`src/rtl/sap_control_sequencer_if.sv`:
```
// Opcode/run inputs and control/ring/halt outputs of the SAP sequencer.
// master drives RUN/OPCODE; slave is the sequencer itself.
interface sap_control_sequencer_if #(
  parameter int OPCODE_WIDTH = 4,
  parameter int T_STATES     = 6
);
  logic                    RUN;
  logic [OPCODE_WIDTH-1:0] OPCODE;
  logic [11:0]             CONTROL;
  logic [T_STATES-1:0]     RING;
  logic                    HALTED;

  modport master (
    output RUN, OPCODE,
    input  CONTROL, RING, HALTED
  );

  modport slave (
    input  RUN, OPCODE,
    output CONTROL, RING, HALTED
  );
endinterface

```
`src/rtl/sap_control_sequencer.sv`:
```
// SAP-1 control sequencer: T-state ring, HLT, RUN gate, Moore control decode.
// Define SAP_SEQ_VARIABLE_CYCLE_EN to wrap the ring after each op's last state.
module sap_control_sequencer #(
  parameter int OPCODE_WIDTH = 4,
  parameter int T_STATES     = 6
) (
  input  logic CLK,
  input  logic CLR,
  sap_control_sequencer_if.slave bus
);

  localparam logic [T_STATES-1:0] RING_T1  = T_STATES'(1);
  localparam logic [T_STATES-1:0] RING_ALL = '1;

  localparam logic [OPCODE_WIDTH-1:0] OP_LDA = OPCODE_WIDTH'(4'h0);
  localparam logic [OPCODE_WIDTH-1:0] OP_ADD = OPCODE_WIDTH'(4'h1);
  localparam logic [OPCODE_WIDTH-1:0] OP_SUB = OPCODE_WIDTH'(4'h2);
  localparam logic [OPCODE_WIDTH-1:0] OP_OUT = OPCODE_WIDTH'(4'hE);
  localparam logic [OPCODE_WIDTH-1:0] OP_HLT = OPCODE_WIDTH'(4'hF);

  localparam logic [11:0] W_IDLE    = 12'h3E3;
  localparam logic [11:0] W_T1      = 12'h5E3;
  localparam logic [11:0] W_T2      = 12'hBE3;
  localparam logic [11:0] W_T3      = 12'h263;
  localparam logic [11:0] W_IR_MAR  = 12'h1A3;
  localparam logic [11:0] W_RAM_A   = 12'h2C3;
  localparam logic [11:0] W_RAM_B   = 12'h2E1;
  localparam logic [11:0] W_ADD_A   = 12'h3C7;
  localparam logic [11:0] W_SUB_A   = 12'h3CF;
  localparam logic [11:0] W_A_OUT   = 12'h3F2;

  logic [T_STATES-1:0] ring;
  logic                halted;
  logic [11:0]         control;
  logic [T_STATES-1:0] wrap_mask;
  logic                is_lda;
  logic                is_add;
  logic                is_sub;
  logic                is_out;
  logic                is_hlt;
  logic                ring_ok;
  logic                at_last;
  logic                do_halt;

  assign is_lda = bus.OPCODE == OP_LDA;
  assign is_add = bus.OPCODE == OP_ADD;
  assign is_sub = bus.OPCODE == OP_SUB;
  assign is_out = bus.OPCODE == OP_OUT;
  assign is_hlt = bus.OPCODE == OP_HLT;

  assign ring_ok = (ring != '0) &&
                   ((ring & (ring - RING_T1)) == '0);
  assign do_halt = ring[3] && is_hlt;

`ifdef SAP_SEQ_VARIABLE_CYCLE_EN
  logic is_nop;

  assign is_nop = !(is_lda || is_add || is_sub ||
                    is_out || is_hlt);

  // Mask covers the op's last state and everything after it, so an
  // opcode change mid-cycle still wraps instead of running on.
  always_comb begin
    wrap_mask = RING_ALL << 5;
    unique case (1'b1)
      is_nop:  wrap_mask = RING_ALL << 2;
      is_out:  wrap_mask = RING_ALL << 3;
      is_lda:  wrap_mask = RING_ALL << 4;
      default: wrap_mask = RING_ALL << 5;
    endcase
  end
`else
  assign wrap_mask = RING_T1 << (T_STATES - 1);
`endif

  assign at_last = (ring & wrap_mask) != '0;

  always_ff @(posedge CLK) begin
    if (CLR) begin
      ring   <= RING_T1;
      halted <= 1'b0;
    end else if (bus.RUN && !halted) begin
      if (do_halt) begin
        ring   <= '0;
        halted <= 1'b1;
      end else if (!ring_ok || at_last) begin
        ring <= RING_T1;
      end else begin
        ring <= ring << 1;
      end
    end
  end

  always_comb begin
    control = W_IDLE;
    if (!halted) begin
      unique case (1'b1)
        ring[0]: control = W_T1;
        ring[1]: control = W_T2;
        ring[2]: control = W_T3;
        ring[3]: begin
          if (is_lda || is_add || is_sub)
            control = W_IR_MAR;
          else if (is_out)
            control = W_A_OUT;
        end
        ring[4]: begin
          if (is_lda)
            control = W_RAM_A;
          else if (is_add || is_sub)
            control = W_RAM_B;
        end
        ring[5]: begin
          if (is_add)
            control = W_ADD_A;
          else if (is_sub)
            control = W_SUB_A;
        end
        default: control = W_IDLE;
      endcase
    end
  end

  assign bus.CONTROL = control;
  assign bus.RING    = ring;
  assign bus.HALTED  = halted;

endmodule

```
`src/flat_wrapper.sv`:
```
// flat-port wrapper written by rule: the top's interface ports become plain ports
module sap_control_sequencer_flat 
#(
  parameter int OPCODE_WIDTH = 4,
  parameter int T_STATES     = 6
)
  (CLK, CLR, bus_RUN, bus_OPCODE, bus_CONTROL, bus_RING, bus_HALTED);
  sap_control_sequencer_if #(.OPCODE_WIDTH(OPCODE_WIDTH), .T_STATES(T_STATES)) bus_i ();
  input  logic CLK;
  input  logic CLR;
  input wire logic [$bits(bus_i.RUN)-1:0] bus_RUN;
  input wire logic [$bits(bus_i.OPCODE)-1:0] bus_OPCODE;
  output wire logic [$bits(bus_i.CONTROL)-1:0] bus_CONTROL;
  output wire logic [$bits(bus_i.RING)-1:0] bus_RING;
  output wire logic [$bits(bus_i.HALTED)-1:0] bus_HALTED;
  assign bus_i.RUN = bus_RUN;
  assign bus_i.OPCODE = bus_OPCODE;
  assign bus_CONTROL = bus_i.CONTROL;
  assign bus_RING = bus_i.RING;
  assign bus_HALTED = bus_i.HALTED;
  sap_control_sequencer #(.OPCODE_WIDTH(OPCODE_WIDTH), .T_STATES(T_STATES)) u_core (.CLK(CLK), .CLR(CLR), .bus(bus_i));
endmodule
```
`config.mk`:
```
export PLATFORM = ihp-sg13g2
export DESIGN_NAME = sap_control_sequencer_flat
export DESIGN_NICKNAME = d
export VERILOG_FILES = /design/src/rtl/sap_control_sequencer_if.sv /design/src/rtl/sap_control_sequencer.sv /design/src/flat_wrapper.sv
export SDC_FILE = /design/constraint.sdc
export NUM_CORES = 1
export LEC_CHECK = 0
export ABC_AREA = 1
export BUFFER_PORTS_ARGS = -buffer_cell sg13g2_buf_4
export CAP_MARGIN = 20
export CORE_AREA = 24 24 87 90
export CTS_BUF_LIST = sg13g2_buf_2
export DETAILED_ROUTE_END_ITERATION = 10
export DIE_AREA = 0 0 111 114
export SLEW_MARGIN = 20
export SYNTH_ARGS = -nofsm -noshare
export SYNTH_HDL_FRONTEND = slang
export SYNTH_SLANG_ARGS = --single-unit
export TNS_END_PERCENT = 100
```
`constraint.sdc`:
```
create_clock -name CLK -period 1 [get_ports CLK]
set_input_delay 0 -clock CLK [delete_from_list [all_inputs] [get_ports CLK]]
set_output_delay 0 -clock CLK [all_outputs]
set_load 0.01 [all_outputs]
```
* After elaboration in Yosys (flattened, before gate mapping)
Cells that the tools add are included.
Word-level totals: input port bits 7, flip-flop bits (word level) 7, output and inout bits 19
Cells by class: $add $sub $neg 1, multiplexer cells 10, reduce and logical (&&, ||, !) cells 13, equal/unequal tests 4, bitwise logic cells 1
Operators by type and width (number):
- 12-bit case mux with 6 select lines | 1
- 12-bit two-way mux | 4
- 6-bit two-way mux | 3
- 9-bit two-way mux | 1
- 4-bit equality test, second input constant | 2
- 6-bit bitwise AND | 1
- 6-bit zero test | 1
- 6-bit nonzero test | 1
- 6-bit by 1-bit subtractor with 6-bit output, second input constant | 1
- 5-bit two-way mux | 1
- 4-bit by 1-bit equality test with 1-bit output, second input constant | 1
- 4-bit by 2-bit equality test with 1-bit output, second input constant | 1
- 4-bit zero test | 1
- 1-bit logical OR | 4
- 1-bit logical AND | 3
- 1-bit zero test | 2
- 2-bit AND reduction | 1

* Longest topological paths before layout
Gate-level depths: netlist of the first run.
word-level depth 8, depth in mapped cells 7, depth with buffers taken out 7

* Worst setup path before layout of the first run
OpenSTA, ideal clock, no wires.
path type reg2reg, from register u_core.ring[0] (netlist: u_core.bus.RING[0]), to register u_core.ring[4] (netlist: u_core.bus.RING[4]), cell stages (with the launch flop) 8, required time 0.882 ns, setup slack 0.130 ns, arrival time 0.752 ns, period minus slack after synthesis 0.870 ns, setup time 0.118 ns, path buffers 0, path through dfrbpq_1 -> nor2_2 -> nand2_2 -> xnor2_1 -> nand2_2 -> nor2_2 -> nor2_2 -> nor2_2
Between the ends: cells in the longest elaborated chain, start to end 8
RTL lines:
- start: declaration | RTL line sap_control_sequencer.sv:32 | logic [T_STATES-1:0] ring;
- start signal: assignment | RTL line sap_control_sequencer.sv:89 | ring <= ring << 1;
- 6-bit by 1-bit subtractor with 6-bit output | RTL line sap_control_sequencer.sv:52 | ((ring & (ring - RING_T1)) == '0);
- 6-bit bitwise AND | RTL line sap_control_sequencer.sv:52
- 6-bit zero test | RTL line sap_control_sequencer.sv:52
- 1-bit logical AND (*) | RTL line sap_control_sequencer.sv:51 | assign ring_ok = (ring != '0) &&
- 1-bit zero test (*) | RTL line sap_control_sequencer.sv:86 | end else if (!ring_ok || at_last) begin
- 1-bit logical OR (*) | RTL line sap_control_sequencer.sv:86
- 6-bit two-way mux (*) | RTL line sap_control_sequencer.sv:86
- 6-bit two-way mux (*) | RTL line sap_control_sequencer.sv:83 | if (do_halt) begin
Mark *: on every way between the ends. The rest lies on a longest branch, timed or not. A chain may end at the register's enable or synchronous reset.

* Worst setup path after layout of the first run
from register u_core.ring[2] (netlist: u_core.bus.RING[2]), to register u_core.ring[3] (netlist: u_core.bus.RING[3])
Between the ends: cells in the longest elaborated chain, start to end 8
RTL lines (RTL line):
- 6-bit by 1-bit subtractor with 6-bit output | sap_control_sequencer.sv:52
- 6-bit bitwise AND | sap_control_sequencer.sv:52
- 6-bit zero test | sap_control_sequencer.sv:52
- 1-bit logical AND | sap_control_sequencer.sv:51
- 1-bit zero test | sap_control_sequencer.sv:86
- 1-bit logical OR | sap_control_sequencer.sv:86
- 6-bit two-way mux (*) | sap_control_sequencer.sv:86
- 6-bit two-way mux (*) | sap_control_sequencer.sv:83
Marked as above.

==> summary.txt, run 1 <==
Critical path
  • Crit path launch type: flop
  • Crit Path Max Fanout: 4
  • WP data arrival: roughly 980 ps
  • CP Class: reg -> reg
  • R2R setup slack: 40 ps
  • CP Data Required Time: ~1000 ps
  • CP Capture Type: flop

Logic synthesis
  • Synthesis Warnings: 1
  • #FFs+latches synth: 7
  • Syn avg cell area: approximately 12 sq um
  • Synthesized area: ~1000 sq um
  • Cell count after synthesis: 82
  • Seq/Total Area, Yosys: about a third
  • Synth cell types: 21

Route
  • Number of iterations in the first detailed-routing pass: 3
  • Drc violations: 0
  • Final wirelength: about 3000 um
  • Initial DRC Count: 79
  • DR vias/cell: roughly 5.1
  • WL per Instance: between 20 and 25 um
  • Post-DRT Antenna Nets: 0
  • Via Count: around 700

CTS
  • Clock-pin slew of the registers on the worst-case setup and hold paths: around 50 ps
  • Total CTS buffers: 3
  • Number of clock sinks: 7
  • Max clock buf depth: 2
  • Clock Tree Root: buf_2
  • CTS tree: done
  • Clock Latency Late Sink: roughly 150 ps
  • H-tree depth: 1

Power and ir drop
  • P_sw: about 0.00019 W
  • Switching part of the total: 24.6%
  • Clock power frac: between 15 and 20%
  • Pwr dens: ~470 nW/um^2
  • Maximum VDD drop: 0.00408 V
  • Combinational Power Share: around 30%
  • LEAKAGE: between 100 and 150 nW
  • Flop pwr share: 53.3%
  • Internal power: around 0.00058 W
  • Total Power: between 0.0007 and 0.0008 W

Placement
  • Final HPWL DP: around 2300 um
  • DP Area: 1440 sq um
  • Port-buffer cells: 25
  • GPL Wtd Cong: 0.532

Floorplan
  • I/O pin total: 26
  • Core area: around 3800 sq um
  • Starting density of the core: 26.3%
  • Die Span Y: approximately 110 um
  • Cell row count: 16
  • Die X: about 110 um
  • # Taps: 0
  • Area of the die: between 10,000 and 15,000 sq um

Cells and area
  • Antenna Cells: 0
  • Fill count: between 200 and 300
  • Proportion of layout cells with a drive suffix above 1: about 40%
  • Syn-to-layout area delta: 61.1%
  • Nets@finish: about 140
  • Cell area after layout: approximately 1600 sq um
  • Util after Layout: 42.4%

STA
  • Fin crit share: 95.8%
  • FMAX: 1040 MHz
  • Final setup viols: 0
  • Slew Viols, Final: 0
  • Fin crit period: 958 ps
  • Setup tns final: 0 ps
  • Final Hold Viols: 0
  • Least-Margin Pin Slew: around 180 ps
  • Setup Skew: roughly 6.7 ps
  • Slew headroom: between 90 and 100%
  • Pins over their fanout limit: 0
  • Worst hold slack: ~33 ps

Global routing
  • GRT Total Usage: between 3 and 4%
  • First-pass GRT wire length: ~4200 um
  • Number of antenna violations at the first check in global routing: 0
  • Number of global-route vias before repair: 670
  • Overflow after GRT: 0
  • Largest net degree at the start of global routing: 8

Hold path
  • Hold WC Path Type: in -> reg

Run
  • Max-Cap Viols: 0

Run status
  • Outcome: completed
==> placed cells by master, fill, tap and decap left out, types with 4 or more instances in the layout <==
cell,Yosys,final
nand4_1,4,4
inv_1,6,7
dfrbpq_2,0,5
nand3_1,8,8
buf_4,0,25
nor2_1,8,8
tiehi,1,7
nor2_2,8,8
buf_2,0,4
buf_1,1,15
nand2_2,4,6
a21oi_1,9,8
nand2_1,11,9
==> Yosys cell counts (all sizes together) <==
master,n,area [sq um]
nand2b,2,18.1
nand3b,1,12.7
buf,1,7.26
inv,9,58.1
a22oi,1,10.8
nand4,4,43.5
nand3,8,72.6
nor2b,2,18.1
o21ai,2,18.1
or2,1,9.07
nor2,16,145
xnor2,1,14.5
dfrbpq,7,343
nor3,2,18.1
nand2,15,123
a21oi,9,81.6
tiehi,1,7.26
==> worst max-delay path, cell delays in order (launching register included) <==
cell      delay, ps
dfrbpq_2        210
a21oi_1         110
nand2_2          70
nor2_2          100
nand3_1         110
buf_1            90
buf_1            60
a21oi_1          70
==> sequential cells by signal (all words and copies together), names as in the netlist <==
signal,cells
u_core.bus.RING,6
u_core.bus.HALTED,1
==> cell type report <==
| cell class | count | area (sq um) | share of cell area (%) |
|---|---|---|---|
| Clock buffer | 3 | 27.2 | 1.69 |
| Clock inverter | 1 | 5.44 | 0.337 |
| Tie cell | 7 | 50.8 | 3.15 |
| Multi-Input combinational cell | 64 | 599 | 37.1 |
| Inverter | 9 | 58.1 | 3.60 |
| Timing Repair Buffer | 43 | 521 | 32.3 |
| Sequential cell | 7 | 352 | 21.8 |
==> metrics by stage <==
step,worst slack (ps),std cells
final,41.8,134
after global routing,-32.8,134
after CTS,7.54,124
after detailed placement,87.7,117
after global placement,95.8,117
after floorplan,130,88
==> per-layer routing <==
| layer | GRT usage [%] | routed length, um | up-vias |
|---|---|---|---|
| Metal5 | 0 | 0 | - |
| Metal2 | 7.79 | 1530 | 306 |
| Metal4 | 0 | 58 | 0 |
| Metal3 | 5.14 | 1330 | 8 |
| Metal1 | - | - | 375 |
==> power by group through the flow <==
stage | sequential, W | combinational, W | clock (W)
after detailed placement | 0.000409 | 0.000193 | 0
after floorplan | 0.000413 | 0.0000917 | 0
after global routing | 0.000407 | 0.000253 | 0.000148
after global placement | 0.000409 | 0.000192 | 0
after CTS | 0.000405 | 0.000201 | 0.000134
final | 0.000407 | 0.000228 | 0.000128
==> kinds of logic after synthesis <==
| kind of cell | Yosys count | synth area share (%) |
|---|---|---|
| AND/OR/NAND/NOR | 51 | 46.0 |
| AO/OA/AOI/OAI | 12 | 11.0 |
| buffers and inverters | 10 | 6.52 |
| flip-flops | 7 | 34.2 |
| XOR/XNOR | 1 | 1.45 |
| other | 1 | 0.725 |
==> final timing paths <==
path | from | endpoint | cells after the start
setup / recovery | u_core.bus.RING[2] | u_core.bus.RING[3] | 7
hold reg to reg | u_core.bus.RING[1] | u_core.bus.RING[2] | 2
setup reg to reg | u_core.bus.RING[2] | u_core.bus.RING[3] | 7
hold / removal | bus_RUN | u_core.bus.HALTED | 3
==> what timing repair did <==
action / in CTS / in global routing
setup buffers: 2 / 10
cloned: 0 / 0
endpoints found under the hold margin: 4 / 0
pin swaps: 2 / 7
hold buffers: 1 / 0
gates resized for setup: 2 / 9
setup endpoints to repair: 2 / 9
Power figures use the tool's default switching activity.
==> inputs of run 2 (changes only) <==
- CELL_PAD_IN_SITES_DETAIL_PLACEMENT: default -> 1
- CELL_PAD_IN_SITES_GLOBAL_PLACEMENT: default -> 2
- PLACE_DENSITY_LB_ADDON: default -> 0.1
==> run 2 against run 1 <==
- combinational power shrank 4%
- clock-buffer cell count unchanged
- critical path type is now reg -> out
- highest routed layer is now Metal3
- die area unchanged
- hold slack lost 7.6 ps
- register-to-register slack gained 40 ps
- flip-flop and latch count did not move
- largest cell class unchanged
- non-clock buffer count fell by 1
- fmax hardly changed
- largest power group unchanged
- via count up 0.73%
==> summary.txt, run 2 (same netlist as run 1, synthesis figures left out) <==
Run status
  • Outcome: completed

Global routing
  • GRT Total Usage: under 10%
  • Number of antenna violations at the first check in global routing: 0
  • Largest net degree at the start of global routing: 8
  • Number of global-route vias before repair: 725
  • First-pass GRT wire length: roughly 4500 um
  • Overflow after GRT: 0

STA
  • Pins over their fanout limit: 0
  • Final Hold Viols: 0
  • Least-Margin Pin Slew: roughly 150 ps
  • Unrepaired setup endpoints after global routing: true
  • Final setup viols: 0
  • Fin crit period: roughly 960 ps
  • Slew Viols, Final: 0
  • Setup tns final: 0 ps
  • Setup Skew: 5.26 ps
  • Slew headroom: around 94%
  • Fin crit share: between 90% and 100%
  • FMAX: approximately 1000 MHz
  • Final WS setup: 42.5 ps

Route
  • Metal3 WL: about 1400 um
  • Final wirelength: roughly 3000 um
  • Drc violations: 0
  • Routed length on Metal2: 1580 um
  • WL per Instance: 22.6 um
  • Post-DRT Antenna Nets: 0
  • Initial DRC Count: 37
  • Number of iterations in the first detailed-routing pass: 4
  • Via Count: just under 700
  • Metal4 wire len: 0 um
  • DR vias/cell: between 5 and 6

Cells and area
  • Nets@finish: 141
  • Max FFs per register: 6
  • Most frequent cells in the layout: buf_4 (25), buf_1 (13), nand2_1 (11)
  • Proportion of layout cells with a drive suffix above 1: approximately 40%
  • Antenna Cells: 0
  • Cell area after layout: between 1500 and 2000 sq um
  • Syn-to-layout area delta: 58.9%
  • Commonest non-fill, non-tap cell in the layout: buf_4

Power and ir drop
  • Maximum VDD drop: between 0.008 and 0.009 V
  • Internal power: 0.000567 W
  • Combinational Power Share: 28.9%
  • P_sw: 0.000191 W
  • Switching part of the total: about 25%
  • LEAKAGE: between 100 and 150 nW
  • Flop pwr share: roughly 54%
  • Clock power frac: 17.6%
  • Pwr dens: around 480 nW/um^2

Critical path
  • WP data arrival: 960 ps
  • Crit Path Max Fanout: 4
  • Crit path launch type: flop
  • CP Data Required Time: 1000 ps
  • CP Class: reg -> out
  • CP Capture Type: output port

Floorplan
  • Die Span Y: approximately 110 um
  • Core area: between 3000 and 4000 sq um
  • # Taps: 0
  • Die X: 111 um
  • Cell row count: 16
  • Area of the die: about 13,000 sq um
  • Starting density of the core: approximately a quarter
  • I/O pin total: 26

Run
  • Max-Cap Viols: 0

CTS
  • Clock-pin slew of the registers on the worst-case setup and hold paths: 50 ps
  • CTS tree: done
  • Total CTS buffers: 3
  • Clock Tree Root: buf_2
  • Max clock buf depth: 2
  • H-tree depth: 1
  • Number of clock sinks: 7
  • Clock Latency Late Sink: 150 ps

Placement
  • DP Area: around 1400 sq um
  • GPL Wtd Cong: between 0.5 and 0.6
  • Final HPWL DP: roughly 2500 um
  • Port-buffer cells: 25
  • Worst slack, placed: approximately 79 ps

Hold path
  • Hold WC Path Type: in -> reg
==> run 2: what timing repair did <==
action / 4_1_cts / 5_1_grt
hold buffers: 1 / 0
resized for setup: 4 / 5
endpoints found under the setup margin: 2 / 10
pin swaps: 3 / 4
endpoints found under the hold margin: 3 / 0
setup buffers: 4 / 7
==> run 2: worst max-delay path, stage by stage (launching register included) <==
cell	delay (ps)
dfrbpq_2	200
nor2_2	110
buf_1	90
nor2_1	40
nor2_2	60
nand3_1	110
nand2b_1	110
buf_4	80
==> run 2: final timing paths <==
check | to | slack, ps | depth (start not counted) | start
max | bus_CONTROL[7] | 40 | 7 | u_core.bus.RING[1]
min | u_core.bus.HALTED | 30 | 3 | bus_RUN
max reg2reg | u_core.bus.RING[4] | 80 | 8 | u_core.bus.RING[1]
min reg2reg | u_core.bus.RING[5] | 380 | 2 | u_core.bus.RING[5]
==> run 2: routing by layer <==
layer / global-route usage (%) / up-vias / share of wire, %
Metal5: 0 / - / 0
Metal4: 0 / 0 / 0
Metal3: 5.17 / 0 / 47
Metal2: 8.60 / 324 / 53
Metal1: - / 370 / -
==> run 2: layout make-up <==
| cell class | count | area, sq um |
|---|---|---|
| fill | 298 | 2210 |
| multi-input combinational | 64 | 597 |
| timing repair buffer | 42 | 501 |
| sequential | 7 | 352 |
| inverter | 9 | 58.1 |
| tie | 7 | 50.8 |
| clock buffer | 3 | 27.2 |
| clock inverter | 1 | 5.44 |
==> run 2: power groups by stage <==
stage | Combinational [W] | Sequential, W | Clock, W
after floorplan | 0.0000917 | 0.000413 | 0
after global placement | 0.000197 | 0.000408 | 0
after detailed placement | 0.000198 | 0.000409 | 0
after CTS | 0.000209 | 0.000404 | 0.000138
after global routing | 0.000241 | 0.000407 | 0.000155
final | 0.000219 | 0.000406 | 0.000133
==> run 2: stage by stage <==
stage	total power (W)	util (%)	hold WS, ps	std cells
final	0.000758	41.8	25.8	133
after CTS	0.000751	40.4	26.2	127
after floorplan	0.000505	-	52.7	88
after global placement	0.000605	38.0	162	118
after detailed placement	0.000606	38.0	167	118
after global routing	0.000802	41.8	24.8	133
